## src/rtl/code_route_ctrl_pkg.sv

```systemverilog
// Shared definitions for the code routing controller: FSM state encodings
// (also used by the display decoder) and width helpers.
package code_route_ctrl_pkg;

    typedef enum logic [1:0] {
        S_SET   = 2'd0,   // no valid password yet
        S_ARMED = 2'd1,   // password stored, waiting for a guess
        S_CHECK = 2'd2,   // single cycle comparing guess against password
        S_LOCK  = 2'd3    // timed lockout after too many failures
    } state_t;

    // Counter width for a down-counter that must hold cycles-1; never narrower than 1 bit.
    function automatic int timer_width(input int cycles);
        return (cycles > 1) ? $clog2(cycles) : 1;
    endfunction

endpackage

```

## src/rtl/code_route_ctrl_lock_timer.sv

```systemverilog
// Lockout down-counter. A load pulse starts a run of exactly CYCLES cycles;
// busy is high throughout and done pulses on the last cycle of the run.
module lock_timer
    import code_route_ctrl_pkg::*;
#(
    parameter int CYCLES = 8
) (
    input  logic clk,
    input  logic rst_n,
    input  logic load,
    output logic busy,
    output logic done
);

    localparam int TW = timer_width(CYCLES);
    localparam logic [TW-1:0] LOAD_VAL = TW'(CYCLES - 1);

    logic [TW-1:0] cnt_q, cnt_d;
    logic          busy_q, busy_d;

    // Next-count logic: load restarts the run, otherwise count down to zero and stop.
    always_comb begin
        cnt_d  = cnt_q;
        busy_d = busy_q;
        if (load) begin
            cnt_d  = LOAD_VAL;
            busy_d = 1'b1;
        end else if (busy_q) begin
            if (cnt_q == '0) begin
                busy_d = 1'b0;
            end else begin
                cnt_d = cnt_q - TW'(1);
            end
        end
    end

    // Counter state registers.
    always_ff @(posedge clk or negedge rst_n) begin
        if (!rst_n) begin
            cnt_q  <= '0;
            busy_q <= 1'b0;
        end else begin
            cnt_q  <= cnt_d;
            busy_q <= busy_d;
        end
    end

    assign busy = busy_q;
    assign done = busy_q && (cnt_q == '0);

endmodule

```

## src/rtl/code_route_ctrl.sv

```systemverilog
// Routes the live counter code into a password or guess register, checks each
// committed guess against the password, counts consecutive failures and runs
// a timed lockout once the failure limit is reached.
module code_route_ctrl
    import code_route_ctrl_pkg::*;
#(
    parameter int WIDTH       = 4,
    parameter int MAX_FAILS   = 3,
    parameter int LOCK_CYCLES = 50000000
) (
    input  logic                           clk,
    input  logic                           rst_n,
    input  logic [WIDTH-1:0]               code_in,
    input  logic                           mode,
    input  logic                           commit,
    input  logic                           clr,
    output logic [WIDTH-1:0]               pw_reg,
    output logic [WIDTH-1:0]               guess_reg,
    output logic                           pw_valid,
    output logic                           match,
    output logic                           mismatch,
    output logic                           locked,
    output logic [$clog2(MAX_FAILS+1)-1:0] fail_cnt
);

    localparam int CNT_W = $clog2(MAX_FAILS + 1);
    localparam logic [CNT_W-1:0] FAIL_LIMIT = CNT_W'(MAX_FAILS);

    state_t            state_q, state_d;
    logic [WIDTH-1:0]  pw_q, pw_d;
    logic [WIDTH-1:0]  guess_q, guess_d;
    logic              pw_valid_q, pw_valid_d;
    logic              match_q, match_d;
    logic              mismatch_q, mismatch_d;
    logic              locked_q, locked_d;
    logic [CNT_W-1:0]  fail_q, fail_d;
    logic [CNT_W-1:0]  fail_inc;
    logic              timer_load;
    logic              timer_busy;
    logic              timer_done;

    lock_timer #(
        .CYCLES (LOCK_CYCLES)
    ) u_lock_timer (
        .clk   (clk),
        .rst_n (rst_n),
        .load  (timer_load),
        .busy  (timer_busy),
        .done  (timer_done)
    );

    // Saturating increment so the counter can never wrap past the limit.
    assign fail_inc = (fail_q == FAIL_LIMIT) ? fail_q : fail_q + CNT_W'(1);

    // Next-state and next-output logic; clr always takes priority over commit.
    always_comb begin
        state_d    = state_q;
        pw_d       = pw_q;
        guess_d    = guess_q;
        pw_valid_d = pw_valid_q;
        match_d    = 1'b0;
        mismatch_d = 1'b0;
        locked_d   = locked_q;
        fail_d     = fail_q;
        timer_load = 1'b0;

        case (state_q)
            S_SET: begin
                // Guess-mode pulses have nothing to compare against yet.
                if (!mode) begin
                    if (clr) begin
                        pw_d = '0;
                    end else if (commit) begin
                        pw_d       = code_in;
                        pw_valid_d = 1'b1;
                        state_d    = S_ARMED;
                    end
                end
            end

            S_ARMED: begin
                if (mode) begin
                    if (clr) begin
                        guess_d = '0;
                    end else if (commit) begin
                        guess_d = code_in;
                        state_d = S_CHECK;
                    end
                end else begin
                    if (clr) begin
                        pw_d       = '0;
                        pw_valid_d = 1'b0;
                        fail_d     = '0;
                        state_d    = S_SET;
                    end else if (commit) begin
                        // New password forgives earlier failures.
                        pw_d   = code_in;
                        fail_d = '0;
                    end
                end
            end

            S_CHECK: begin
                if (guess_q == pw_q) begin
                    match_d = 1'b1;
                    fail_d  = '0;
                    state_d = S_ARMED;
                end else begin
                    mismatch_d = 1'b1;
                    fail_d     = fail_inc;
                    if (fail_inc == FAIL_LIMIT) begin
                        timer_load = 1'b1;
                        locked_d   = 1'b1;
                        state_d    = S_LOCK;
                    end else begin
                        state_d = S_ARMED;
                    end
                end
            end

            S_LOCK: begin
                // An idle timer here would otherwise hold the lock forever.
                if (timer_done || !timer_busy) begin
                    locked_d = 1'b0;
                    fail_d   = '0;
                    state_d  = S_ARMED;
                end
            end

            default: begin
                state_d = S_SET;
            end
        endcase
    end

    // State and registered-output flops.
    always_ff @(posedge clk or negedge rst_n) begin
        if (!rst_n) begin
            state_q    <= S_SET;
            pw_q       <= '0;
            guess_q    <= '0;
            pw_valid_q <= 1'b0;
            match_q    <= 1'b0;
            mismatch_q <= 1'b0;
            locked_q   <= 1'b0;
            fail_q     <= '0;
        end else begin
            state_q    <= state_d;
            pw_q       <= pw_d;
            guess_q    <= guess_d;
            pw_valid_q <= pw_valid_d;
            match_q    <= match_d;
            mismatch_q <= mismatch_d;
            locked_q   <= locked_d;
            fail_q     <= fail_d;
        end
    end

    assign pw_reg    = pw_q;
    assign guess_reg = guess_q;
    assign pw_valid  = pw_valid_q;
    assign match     = match_q;
    assign mismatch  = mismatch_q;
    assign locked    = locked_q;
    assign fail_cnt  = fail_q;

endmodule

```

## config.mk

```make
export PLATFORM = ihp-sg13g2
export DESIGN_NAME = code_route_ctrl
export DESIGN_NICKNAME = d
export VERILOG_FILES = /design/src/rtl/code_route_ctrl_pkg.sv /design/src/rtl/code_route_ctrl_lock_timer.sv /design/src/rtl/code_route_ctrl.sv
export SDC_FILE = /design/constraint.sdc
export NUM_CORES = 1
export LEC_CHECK = 0
export ABC_AREA = 1
export BUFFER_PORTS_ARGS = -buffer_cell sg13g2_buf_2
export CORE_MARGIN = 25
export CORE_UTILIZATION = 58
export DETAILED_ROUTE_END_ITERATION = 7
export GPL_TIMING_DRIVEN = 1
export PLACE_DENSITY_LB_ADDON = 0.25
export RECOVER_POWER = 25
export SYNTH_ARGS = -nofsm -noshare
export SYNTH_HDL_FRONTEND = slang
export SYNTH_SLANG_ARGS = --single-unit
export TNS_END_PERCENT = 5
```

## constraint.sdc

```tcl
create_clock -name clk -period 1.5 [get_ports clk]
set_input_delay 0.3 -clock clk [delete_from_list [all_inputs] [get_ports clk]]
set_output_delay 0.3 -clock clk [all_outputs]
set_load 0.02 [all_outputs]
```

==> results.py, run 1 <==
metrics = {
    "sta": {
        "finalHoldViolCount": 0,
        "fin_tns_setup_ns": 0,
        "skew_ns": 0.00384,
        "rsz0062_at_grt": "true",
        "period_needed_ns": 1.44,
        "drv_fanout": 0,
        "whs_ns": 0.246,
        "tightest_slew_ns": 0.290,
        "setup_viol_count_final": 0,
        "setup_ws_ns": 0.0576,
        "slew_headroom": 0.884,
        "fmax_mhz": 693,
        "finalCritPeriodShare": 0.962,
        "slew_violations": 0,
    },
    "setup_path": {
        "reg2reg_to": "u_lock_timer.cnt_q[16]",
        "path_class": "reg -> reg",
        "worstSetupEndpointType": "flop",
        "r2r_cells": 11,
        "path_max_fanout": 8,
        "critPathMaxStageDelay_ns": 0.20,
        "crit_path_end": "u_lock_timer.cnt_q[16]",
        "crit_path_top_delay_cell": "dfrbpq_1",
        "r2r-start": "u_lock_timer.cnt_q[0]",
        "rrSetupSlack_ns": 0.06,
        "worst_ep_arrival_time_ns": 1.55,
        "worstSetupStartpointType": "flop",
        "path_cells": "nor2_2 -> nand2_2 -> nor2b_2 -> nand3_1 -> nor3_2 -> nand3_1 -> nand2_2 -> buf_4 -> nor2b_1 -> xnor2_1 -> nor2_1",
        "startpoint": "u_lock_timer.cnt_q[0]",
        "required_ns": 1.60,
    },
    "detailed_routing": {
        "drc": 0,
        "vias": 1855,
        "wl_mm": 6.45,
        "drtIter0Drc": 116,
        "via_per_inst": 5.78,
        "antenna_left": 0,
        "wire_per_inst_um": 20.1,
        "first_pass_iters": 4,
    },
    "yosys": {
        "synth_nets": 279,
        "synth.cell_area_sq_um": 4000,
        "synth_mux_area_frac": 0,
        "synth_comb_area_leader": "simple AND/OR/NAND/NOR gates",
        "postSynthAreaPerCell_sq_um": 14.8,
        "synth-seq-cells": 43,
        "ys_seq_area_frac": 0.527,
        "synth_compound_area_frac": 0.111,
        "yosysWarnings": 1,
        "synth_cells": 270,
        "synth_xor_area_frac": 0.0254,
        "synthSimpleGateAreaFrac": 0.259,
        "ys_types": 25,
    },
    "pwr": {
        "internal_power_mw": 2.80,
        "p_clk_frac": 0.125,
        "p_total_mw": 3.85,
        "leakagePower_nw": 153,
        "p_sw_mw": 1.05,
        "seqPwrFrac": 0.602,
        "switching_share": 0.273,
        "pwr_density_cell_nw_per_um2": 861,
        "vdd_drop_max_v": 0.0149,
        "combPwrFrac": 0.273,
    },
    "global_routing": {
        "antenna_found_initial": 0,
        "grt_pass1_vias": 1798,
        "grt_overflow": 0,
        "grt_first_pass_wirelength_mm": 10.5,
        "grt_max_degree": 9,
        "grt_usage": 0.0534,
    },
    "clocking": {
        "clk_pin_slew_ns": 0.04,
        "clock_latency_ns": 0.23,
        "cts_hold_buf": 0,
        "cts_sinks": 43,
        "cts_buffer_depth": 2,
        "root_buffer": "buf_4",
        "htreeDepth": 3,
        "cts_made_buffers": 9,
        "cts_tree": "built",
    },
    "placement": {
        "dp.cells": 301,
        "place_area_sq_um": 4240,
        "place.detailed.hpwl_mm": 4.95,
        "gp_congestion": 0.495,
        "dp_slack_ns": 0.0287,
        "port_buffers": 22,
    },
    "floorplan": {
        "die_area_sq_um": 17700,
        "core_sq_um": 6550,
        "std_cell_rows": 21,
        "die_h_um": 133,
        "initial_core_util": 0.610,
        "die_x_um": 133,
        "taps": 0,
        "io_pins": 23,
    },
    "finish": {
        "largest_register_ffs": 26,
        "nFillCells": 336,
        "fin_nets": 327,
        "final_core_util": 0.682,
        "diodes": 0,
        "area_growth_pct": 11.7,
        "drive_gt1_frac": 0.140,
        "final_cells": 321,
        "design_area_sq_um": 4470,
    },
    "hold_path": {
        "min_delay_path_depth": 3,
        "hp-class": "in -> reg",
    },
    "job": {
        "cap_violations": 0,
    },
    "outcome": {
        "status": "complete, no violations",
    },
}
[synth_stat cells]
master,number,share of area
a21oi_1,18,0.041
and2_1,1,0.0023
and3_1,1,0.0032
buf_1,4,0.0073
buf_2,1,0.0023
buf_4,2,0.0073
buf_8,1,0.0059
dfrbpq_1,43,0.53
inv_1,38,0.052
inv_2,2,0.0036
nand2_1,39,0.071
nand2_2,3,0.0082
nand2b_1,11,0.025
nand3_1,27,0.061
nand3b_1,2,0.0063
nand4_1,2,0.0054
nor2_1,24,0.044
nor2_2,2,0.0054
nor2b_1,6,0.014
nor2b_2,1,0.0032
nor3_1,3,0.0068
nor3_2,1,0.0041
o21ai_1,31,0.070
xnor2_1,4,0.015
xor2_1,3,0.011
[layout make-up]
| type | count | area (sq um) | share of cell area |
|---|---|---|---|
| inverter | 40 | 223 | 0.0499 |
| clock inverter | 5 | 27.2 | 0.00609 |
| multi-input combinational | 179 | 1590 | 0.355 |
| timing repair buffer | 45 | 397 | 0.0889 |
| sequential | 43 | 2110 | 0.471 |
| clock buffer | 9 | 131 | 0.0292 |
[worst max-delay path: cells and delay by family (launching register included)]
family,cells,cell delay (ns)
and+or+nand+nor,9,0.85
buffers and inverters,1,0.14
xor gates and xnor gates,1,0.11
DFF,1,0.20
[how the worst min path moves through the flow]
stage	startpoint	end	slack (ns)
4_1_cts	code_in[2]	pw_reg[2]	0.23
2_1_floorplan	u_lock_timer.cnt_q[15]	u_lock_timer.cnt_q[15]	0.27
6_report	code_in[2]	pw_reg[2]	0.25
3_3_place_gp	pw_valid	pw_valid	0.28
5_1_grt	code_in[2]	pw_reg[2]	0.22
3_5_place_dp	u_lock_timer.cnt_q[15]	u_lock_timer.cnt_q[15]	0.29
[logic make-up after synthesis]
family,Yosys count
XOR/XNOR,7
buffers and inverters,48
flip-flops,43
AO/OA/AOI/OAI,49
AND/OR/NAND/NOR,123
[routing by layer]
layer	vias up	track usage	wire length (um)
Metal1	1000	-	-
Metal4	0	0.00104	187
Metal5	-	0	0
Metal2	818	0.133	3420
Metal3	37	0.0849	2840
[power groups by stage]
| stage | logic, mW | clock network [mW] | registers, mW |
|---|---|---|---|
| floorplan | 0.673 | 0 | 2.37 |
| global placement | 0.987 | 0 | 2.32 |
| detailed placement | 1.02 | 0 | 2.34 |
| CTS | 1.02 | 0.497 | 2.32 |
| global route | 1.18 | 0.547 | 2.36 |
| finish | 1.05 | 0.480 | 2.32 |
[cells in the final DEF (no fill, tap or decap), types with 2 or more instances in the layout]
master and count:
nor2_2 3, buf_1 20, nor3_1 3, inv_1 42
nand3b_1 2, nand2_2 3, nor2b_1 6, nand3_1 27
nand4_1 2, a21oi_1 18, nand2_1 39, nor2_1 23
nand2b_1 11, buf_2 22, inv_2 3, buf_4 11
dfrbpq_1 43, xnor2_1 4, o21ai_1 31, xor2_1 3
[what timing repair did]
item / 4_1_cts / 5_1_grt
setup buffers: 0 / 6
endpoints found under the setup margin: 0 / 22
endpoints found under the hold margin: 0 / 0
gates resized for setup: 0 / 6
Power figures use the tool's default switching activity.
==> run 2: changes to the inputs <==
- BUFFER_PORTS_ARGS: -buffer_cell sg13g2_buf_2 -> -buffer_cell sg13g2_buf_1
- CORE_UTILIZATION: 58 -> 60
- CTS_BUF_LIST: not set -> sg13g2_buf_4 sg13g2_buf_8
==> run 2 against run 1 <==
Clock skew rose by 0.0010 ns. Wire length rose by 2.2%. Non-clock buffer count rose by 3. Critical path depth rose by 1. Critical endpoint is now u_lock_timer.cnt_q[20].
==> results.py, run 2 (same netlist as run 1, synthesis figures left out) <==
metrics = {
    "placement": {
        "place.detailed.hpwl_mm": 5.10,
        "port_buffers": 22,
        "place_area_sq_um": 4240,
        "dp_slack_ns": 0.0488,
        "dp.cells": 304,
        "gp_congestion": 0.480,
    },
    "floorplan": {
        "io_pins": 23,
        "core_sq_um": 6440,
        "initial_core_util": 0.621,
        "die_x_um": 132,
        "std_cell_rows": 21,
        "die_area_sq_um": 17300,
        "taps": 0,
        "die_h_um": 132,
    },
    "outcome": {
        "status": "complete, no violations",
    },
    "pwr": {
        "leakagePower_nw": 143,
        "vdd_drop_max_v": 0.0116,
        "pwr_density_cell_nw_per_um2": 862,
        "p_total_mw": 3.87,
    },
    "sta": {
        "slew_headroom": 0.890,
        "tightest_slew_ns": 0.276,
        "fmax_mhz": 701,
        "finalCritPeriodShare": 0.951,
        "skew_ns": 0.00489,
        "fin_tns_setup_ns": 0,
        "setup_ws_ns": 0.0733,
        "rsz0062_at_grt": "true",
        "setup_viol_count_final": 0,
        "drv_fanout": 0,
        "finalHoldViolCount": 0,
        "period_needed_ns": 1.43,
        "slew_violations": 0,
    },
    "finish": {
        "diodes": 0,
        "mostFrequentLayoutCells": "inv_1, dfrbpq_1, buf_1, nand2_1, o21ai_1",
        "drive_gt1_frac": 0.102,
        "fin_nets": 330,
        "area_growth_pct": 12.2,
        "final_cells": 324,
        "design_area_sq_um": 4490,
        "largest_register_ffs": 26,
        "nFillCells": 322,
        "final_common_cell": "inv_1",
    },
    "detailed_routing": {
        "via_per_inst": 5.70,
        "drc": 0,
        "first_pass_iters": 4,
        "drtIter0Drc": 87,
        "antenna_left": 0,
        "wire_per_inst_um": 20.3,
        "wl_mm": 6.59,
        "vias": 1848,
    },
    "job": {
        "cap_violations": 0,
    },
    "clocking": {
        "htreeDepth": 3,
        "cts_hold_buf": 0,
        "root_buffer": "buf_4",
        "clk_pin_slew_ns": 0.04,
        "cts_sinks": 43,
        "cts_buffer_depth": 2,
        "clock_latency_ns": 0.23,
        "cts_made_buffers": 9,
        "cts_tree": "built",
    },
    "hold_path": {
        "hp-class": "in -> reg",
        "min_delay_path_depth": 3,
    },
    "global_routing": {
        "grt_overflow": 0,
        "grt_max_degree": 9,
        "grt_pass1_vias": 1874,
        "grt_first_pass_wirelength_mm": 10.8,
        "antenna_found_initial": 0,
        "grt_usage": 0.0545,
    },
    "setup_path": {
        "required_ns": 1.60,
        "path_max_fanout": 5,
        "worstSetupEndpointType": "flop",
        "path_class": "reg -> reg",
        "worstSetupStartpointType": "flop",
        "worst_ep_arrival_time_ns": 1.53,
        "r2r_cells": 12,
    },
}
[run 2: worst max-delay path, cell delays in order, from the launching register on]
cell,delay [ns]
dfrbpq_2,0.20
nor2_2,0.08
nand2_2,0.07
nor2b_2,0.07
nand3_1,0.14
nor3_2,0.13
nand3_1,0.13
nand2_2,0.11
buf_1,0.10
buf_1,0.07
nor2b_1,0.04
inv_1,0.05
nand3_1,0.09
[run 2: final timing paths]
kind                                        start                      to  slack (ns)
max                         u_lock_timer.cnt_q[0]  u_lock_timer.cnt_q[20]        0.07
min                                    code_in[0]               pw_reg[0]        0.25
max reg2reg                 u_lock_timer.cnt_q[0]  u_lock_timer.cnt_q[20]        0.07
min reg2reg                u_lock_timer.cnt_q[23]  u_lock_timer.cnt_q[23]        0.30
max in group asynchronous                   rst_n               pw_reg[1]        0.68
min in group asynchronous                   rst_n             fail_cnt[0]        0.35
[run 2: power by group]
group          switching [mW]  internal, mW
registers               0.206          2.12
logic                   0.610         0.446
clock network           0.257         0.230
[run 2: area by class of cell]
type	instances	area (sq um)	share of cell area
multi-input cells	179	1600	0.357
repair buffers	48	397	0.0885
clock buffers	9	131	0.0291
flip-flops and latches	43	2110	0.470
inverters	40	223	0.0497
clock inverters	5	27.2	0.00606
[run 2: routing by layer]
metal	vias up	wire length, um	part of all wire	global-route usage
Metal1	1000	-	-	-
Metal2	820	3640	0.55	0.144
Metal4	2	149	0.023	0
Metal5	-	26	0.0039	0
Metal3	26	2770	0.42	0.0811
[run 2: stage by stage]
step	utilization	hold WS, ns
2_1_floorplan	-	0.267
3_3_place_gp	0.658	0.276
3_5_place_dp	0.658	0.286
4_1_cts	0.683	0.239
5_1_grt	0.697	0.242
6_report	0.697	0.254
[run 2: timing repair]
action                                  4_1_cts  5_1_grt
endpoints found under the setup margin        0       28
resized for setup                             0       14
setup buffers                                 0        6
==> run 3: changes to the inputs <==
==> constraint.sdc (replaced) <==
create_clock -name clk -period 1.5 [get_ports clk]
set_input_delay 0.45 -clock clk [delete_from_list [all_inputs] [get_ports clk]]
set_output_delay 0.45 -clock clk [all_outputs]
set_load 0.02 [all_outputs]
==> run 3 against run 2 <==
Worst hold slack better by 0.042 ns. Power shrank 1.1%. Via count increased by 1.2%. Critical endpoint is now u_lock_timer.cnt_q[5].
==> results.py, run 3 (same netlist as run 1, synthesis figures left out) <==
metrics = {
    "outcome": {
        "status": "complete, no violations",
    },
    "global_routing": {
        "use_metal2": 0.137,
        "use_metal3": 0.0835,
        "antenna_found_initial": 0,
        "gr-usage-metal4": 0,
        "grt_first_pass_wirelength_mm": 10.7,
        "grt_overflow": 0,
        "busiest_layer": "Metal2",
        "grt_usage": 0.0536,
        "grt_max_degree": 9,
        "grt_pass1_vias": 1845,
    },
    "detailed_routing": {
        "antenna_left": 0,
        "first_pass_iters": 4,
        "wire_per_inst_um": 20.2,
        "drtIter0Drc": 73,
        "vias": 1871,
        "via_per_inst": 5.83,
        "drc": 0,
        "wl_mm": 6.48,
    },
    "hold_path": {
        "hp-class": "reg -> reg",
        "hold_start": "u_lock_timer.cnt_q[15]",
        "min_delay_path_depth": 2,
        "min_to": "u_lock_timer.cnt_q[15]",
    },
    "setup_path": {
        "path_max_fanout": 8,
        "critPathMaxStageDelay_ns": 0.21,
        "r2r_cells": 9,
        "crit_path_top_delay_cell": "buf_1",
        "r2r-start": "guess_reg[1]",
        "worst_ep_arrival_time_ns": 1.51,
        "path_cells": "xor2_1 -> nor3_2 -> a21oi_1 -> nand2_1 -> buf_1 -> buf_2 -> nand3_1 -> nand2_1 -> o21ai_1",
        "required_ns": 1.61,
        "rrSetupSlack_ns": 0.10,
        "worstSetupEndpointType": "flop",
        "path_class": "reg -> reg",
        "worstSetupStartpointType": "flop",
        "reg2reg_to": "u_lock_timer.cnt_q[5]",
        "crit_path_frequent_cell": "nand2_1",
    },
    "pwr": {
        "leakagePower_nw": 148,
        "switching_share": 0.278,
        "p_sw_mw": 1.06,
        "seqPwrFrac": 0.607,
        "p_clk_frac": 0.127,
        "vdd_drop_max_v": 0.0137,
        "combPwrFrac": 0.266,
        "internal_power_mw": 2.76,
        "pwr_density_cell_nw_per_um2": 864,
        "p_total_mw": 3.83,
    },
    "finish": {
        "area_growth_pct": 10.7,
        "fin_nets": 327,
        "diodes": 0,
        "mostFrequentLayoutCells": "inv_1, dfrbpq_1, nand2_1, buf_1, o21ai_1",
        "largest_register_ffs": 26,
        "drive_gt1_frac": 0.0810,
    },
    "sta": {
        "slew_headroom": 0.885,
        "drv_fanout": 0,
        "skew_ns": 0.00335,
        "fin_tns_setup_ns": 0,
        "finalCritPeriodShare": 0.931,
        "slew_violations": 0,
        "tightest_slew_ns": 0.288,
        "fmax_mhz": 716,
        "whs_ns": 0.297,
        "period_needed_ns": 1.40,
        "finalHoldViolCount": 0,
        "setup_viol_count_final": 0,
    },
    "floorplan": {
        "initial_core_util": 0.621,
        "die_x_um": 132,
        "die_h_um": 132,
        "io_pins": 23,
        "std_cell_rows": 21,
        "taps": 0,
        "die_area_sq_um": 17300,
        "core_sq_um": 6440,
    },
    "placement": {
        "gp_congestion": 0.481,
        "place.detailed.hpwl_mm": 5.05,
        "port_buffers": 22,
    },
    "job": {
        "cap_violations": 0,
    },
    "clocking": {
        "cts_hold_buf": 0,
        "cts_made_buffers": 9,
        "clk_pin_slew_ns": 0.04,
        "clock_latency_ns": 0.22,
        "cts_buffer_depth": 2,
        "root_buffer": "buf_4",
        "cts_sinks": 43,
        "cts_tree": "built",
        "htreeDepth": 3,
    },
}
-- run 3: area by class of cell --
class                           instances  area, sq um
Timing Repair Buffer                   45          354
Clock buffer                            9          131
Clock inverter                          5         27.2
Multi-Input combinational cell        179         1590
Fill cell                             316         2010
Sequential cell                        43         2110
Inverter                               40          221
-- run 3: stage by stage --
step | cell area [sq um] | instances | utilization | worst slack [ns]
floorplan | 4000 | 270 | - | 0.272
global placement | 4250 | 304 | 0.660 | 0.0343
detailed placement | 4250 | 304 | 0.660 | 0.0103
CTS | 4410 | 318 | 0.686 | 0.0930
global route | 4430 | 321 | 0.688 | -0.0231
finish | 4430 | 321 | 0.688 | 0.103
-- run 3: routing by layer --
metal | wire (um) | up-vias
Metal2 | 3380 | 826
Metal1 | - | 995
Metal3 | 2860 | 50
Metal4 | 246 | 0
Metal5 | 0 | -
-- run 3: critical path, delay by kind of cell, from the launching register on --
kind	cells	cell delay, ns
AO/OA/AOI/OAI	2	0.17
buffers and inverters	2	0.39
XOR/XNOR	1	0.12
flip-flops	1	0.20
AND/OR/NAND/NOR	4	0.39
-- run 3: repair_timing --
item / in CTS / in global routing
endpoints found under the hold margin: 0 / 0
gates resized for setup: 1 / 1
setup buffers: 0 / 3
endpoints found under the setup margin: 1 / 5
pin swaps: 0 / 2
-- run 3: worst max-delay path by stage --
| stage | cells after the start | end | slack (ns) | start |
|---|---|---|---|---|
| after global routing | 12 | u_lock_timer.cnt_q[23] | -0.02 | u_lock_timer.cnt_q[1] |
| final | 9 | u_lock_timer.cnt_q[5] | 0.10 | guess_reg[1] |
| after CTS | 9 | u_lock_timer.cnt_q[5] | 0.09 | guess_reg[0] |
| after detailed placement | 9 | u_lock_timer.cnt_q[5] | 0.01 | guess_reg[0] |
| after global placement | 9 | u_lock_timer.cnt_q[5] | 0.03 | guess_reg[0] |
| after floorplan | 11 | u_lock_timer.cnt_q[0] | 0.27 | u_lock_timer.cnt_q[0] |
-- run 3: power groups by stage --
stage          Combinational, mW  Sequential, mW  Clock, mW
6_report                    1.02            2.32      0.487
5_1_grt                     1.15            2.36      0.545
4_1_cts                     1.02            2.33      0.500
3_5_place_dp                1.01            2.34          0
3_3_place_gp               0.975            2.33          0
2_1_floorplan              0.673            2.37          0
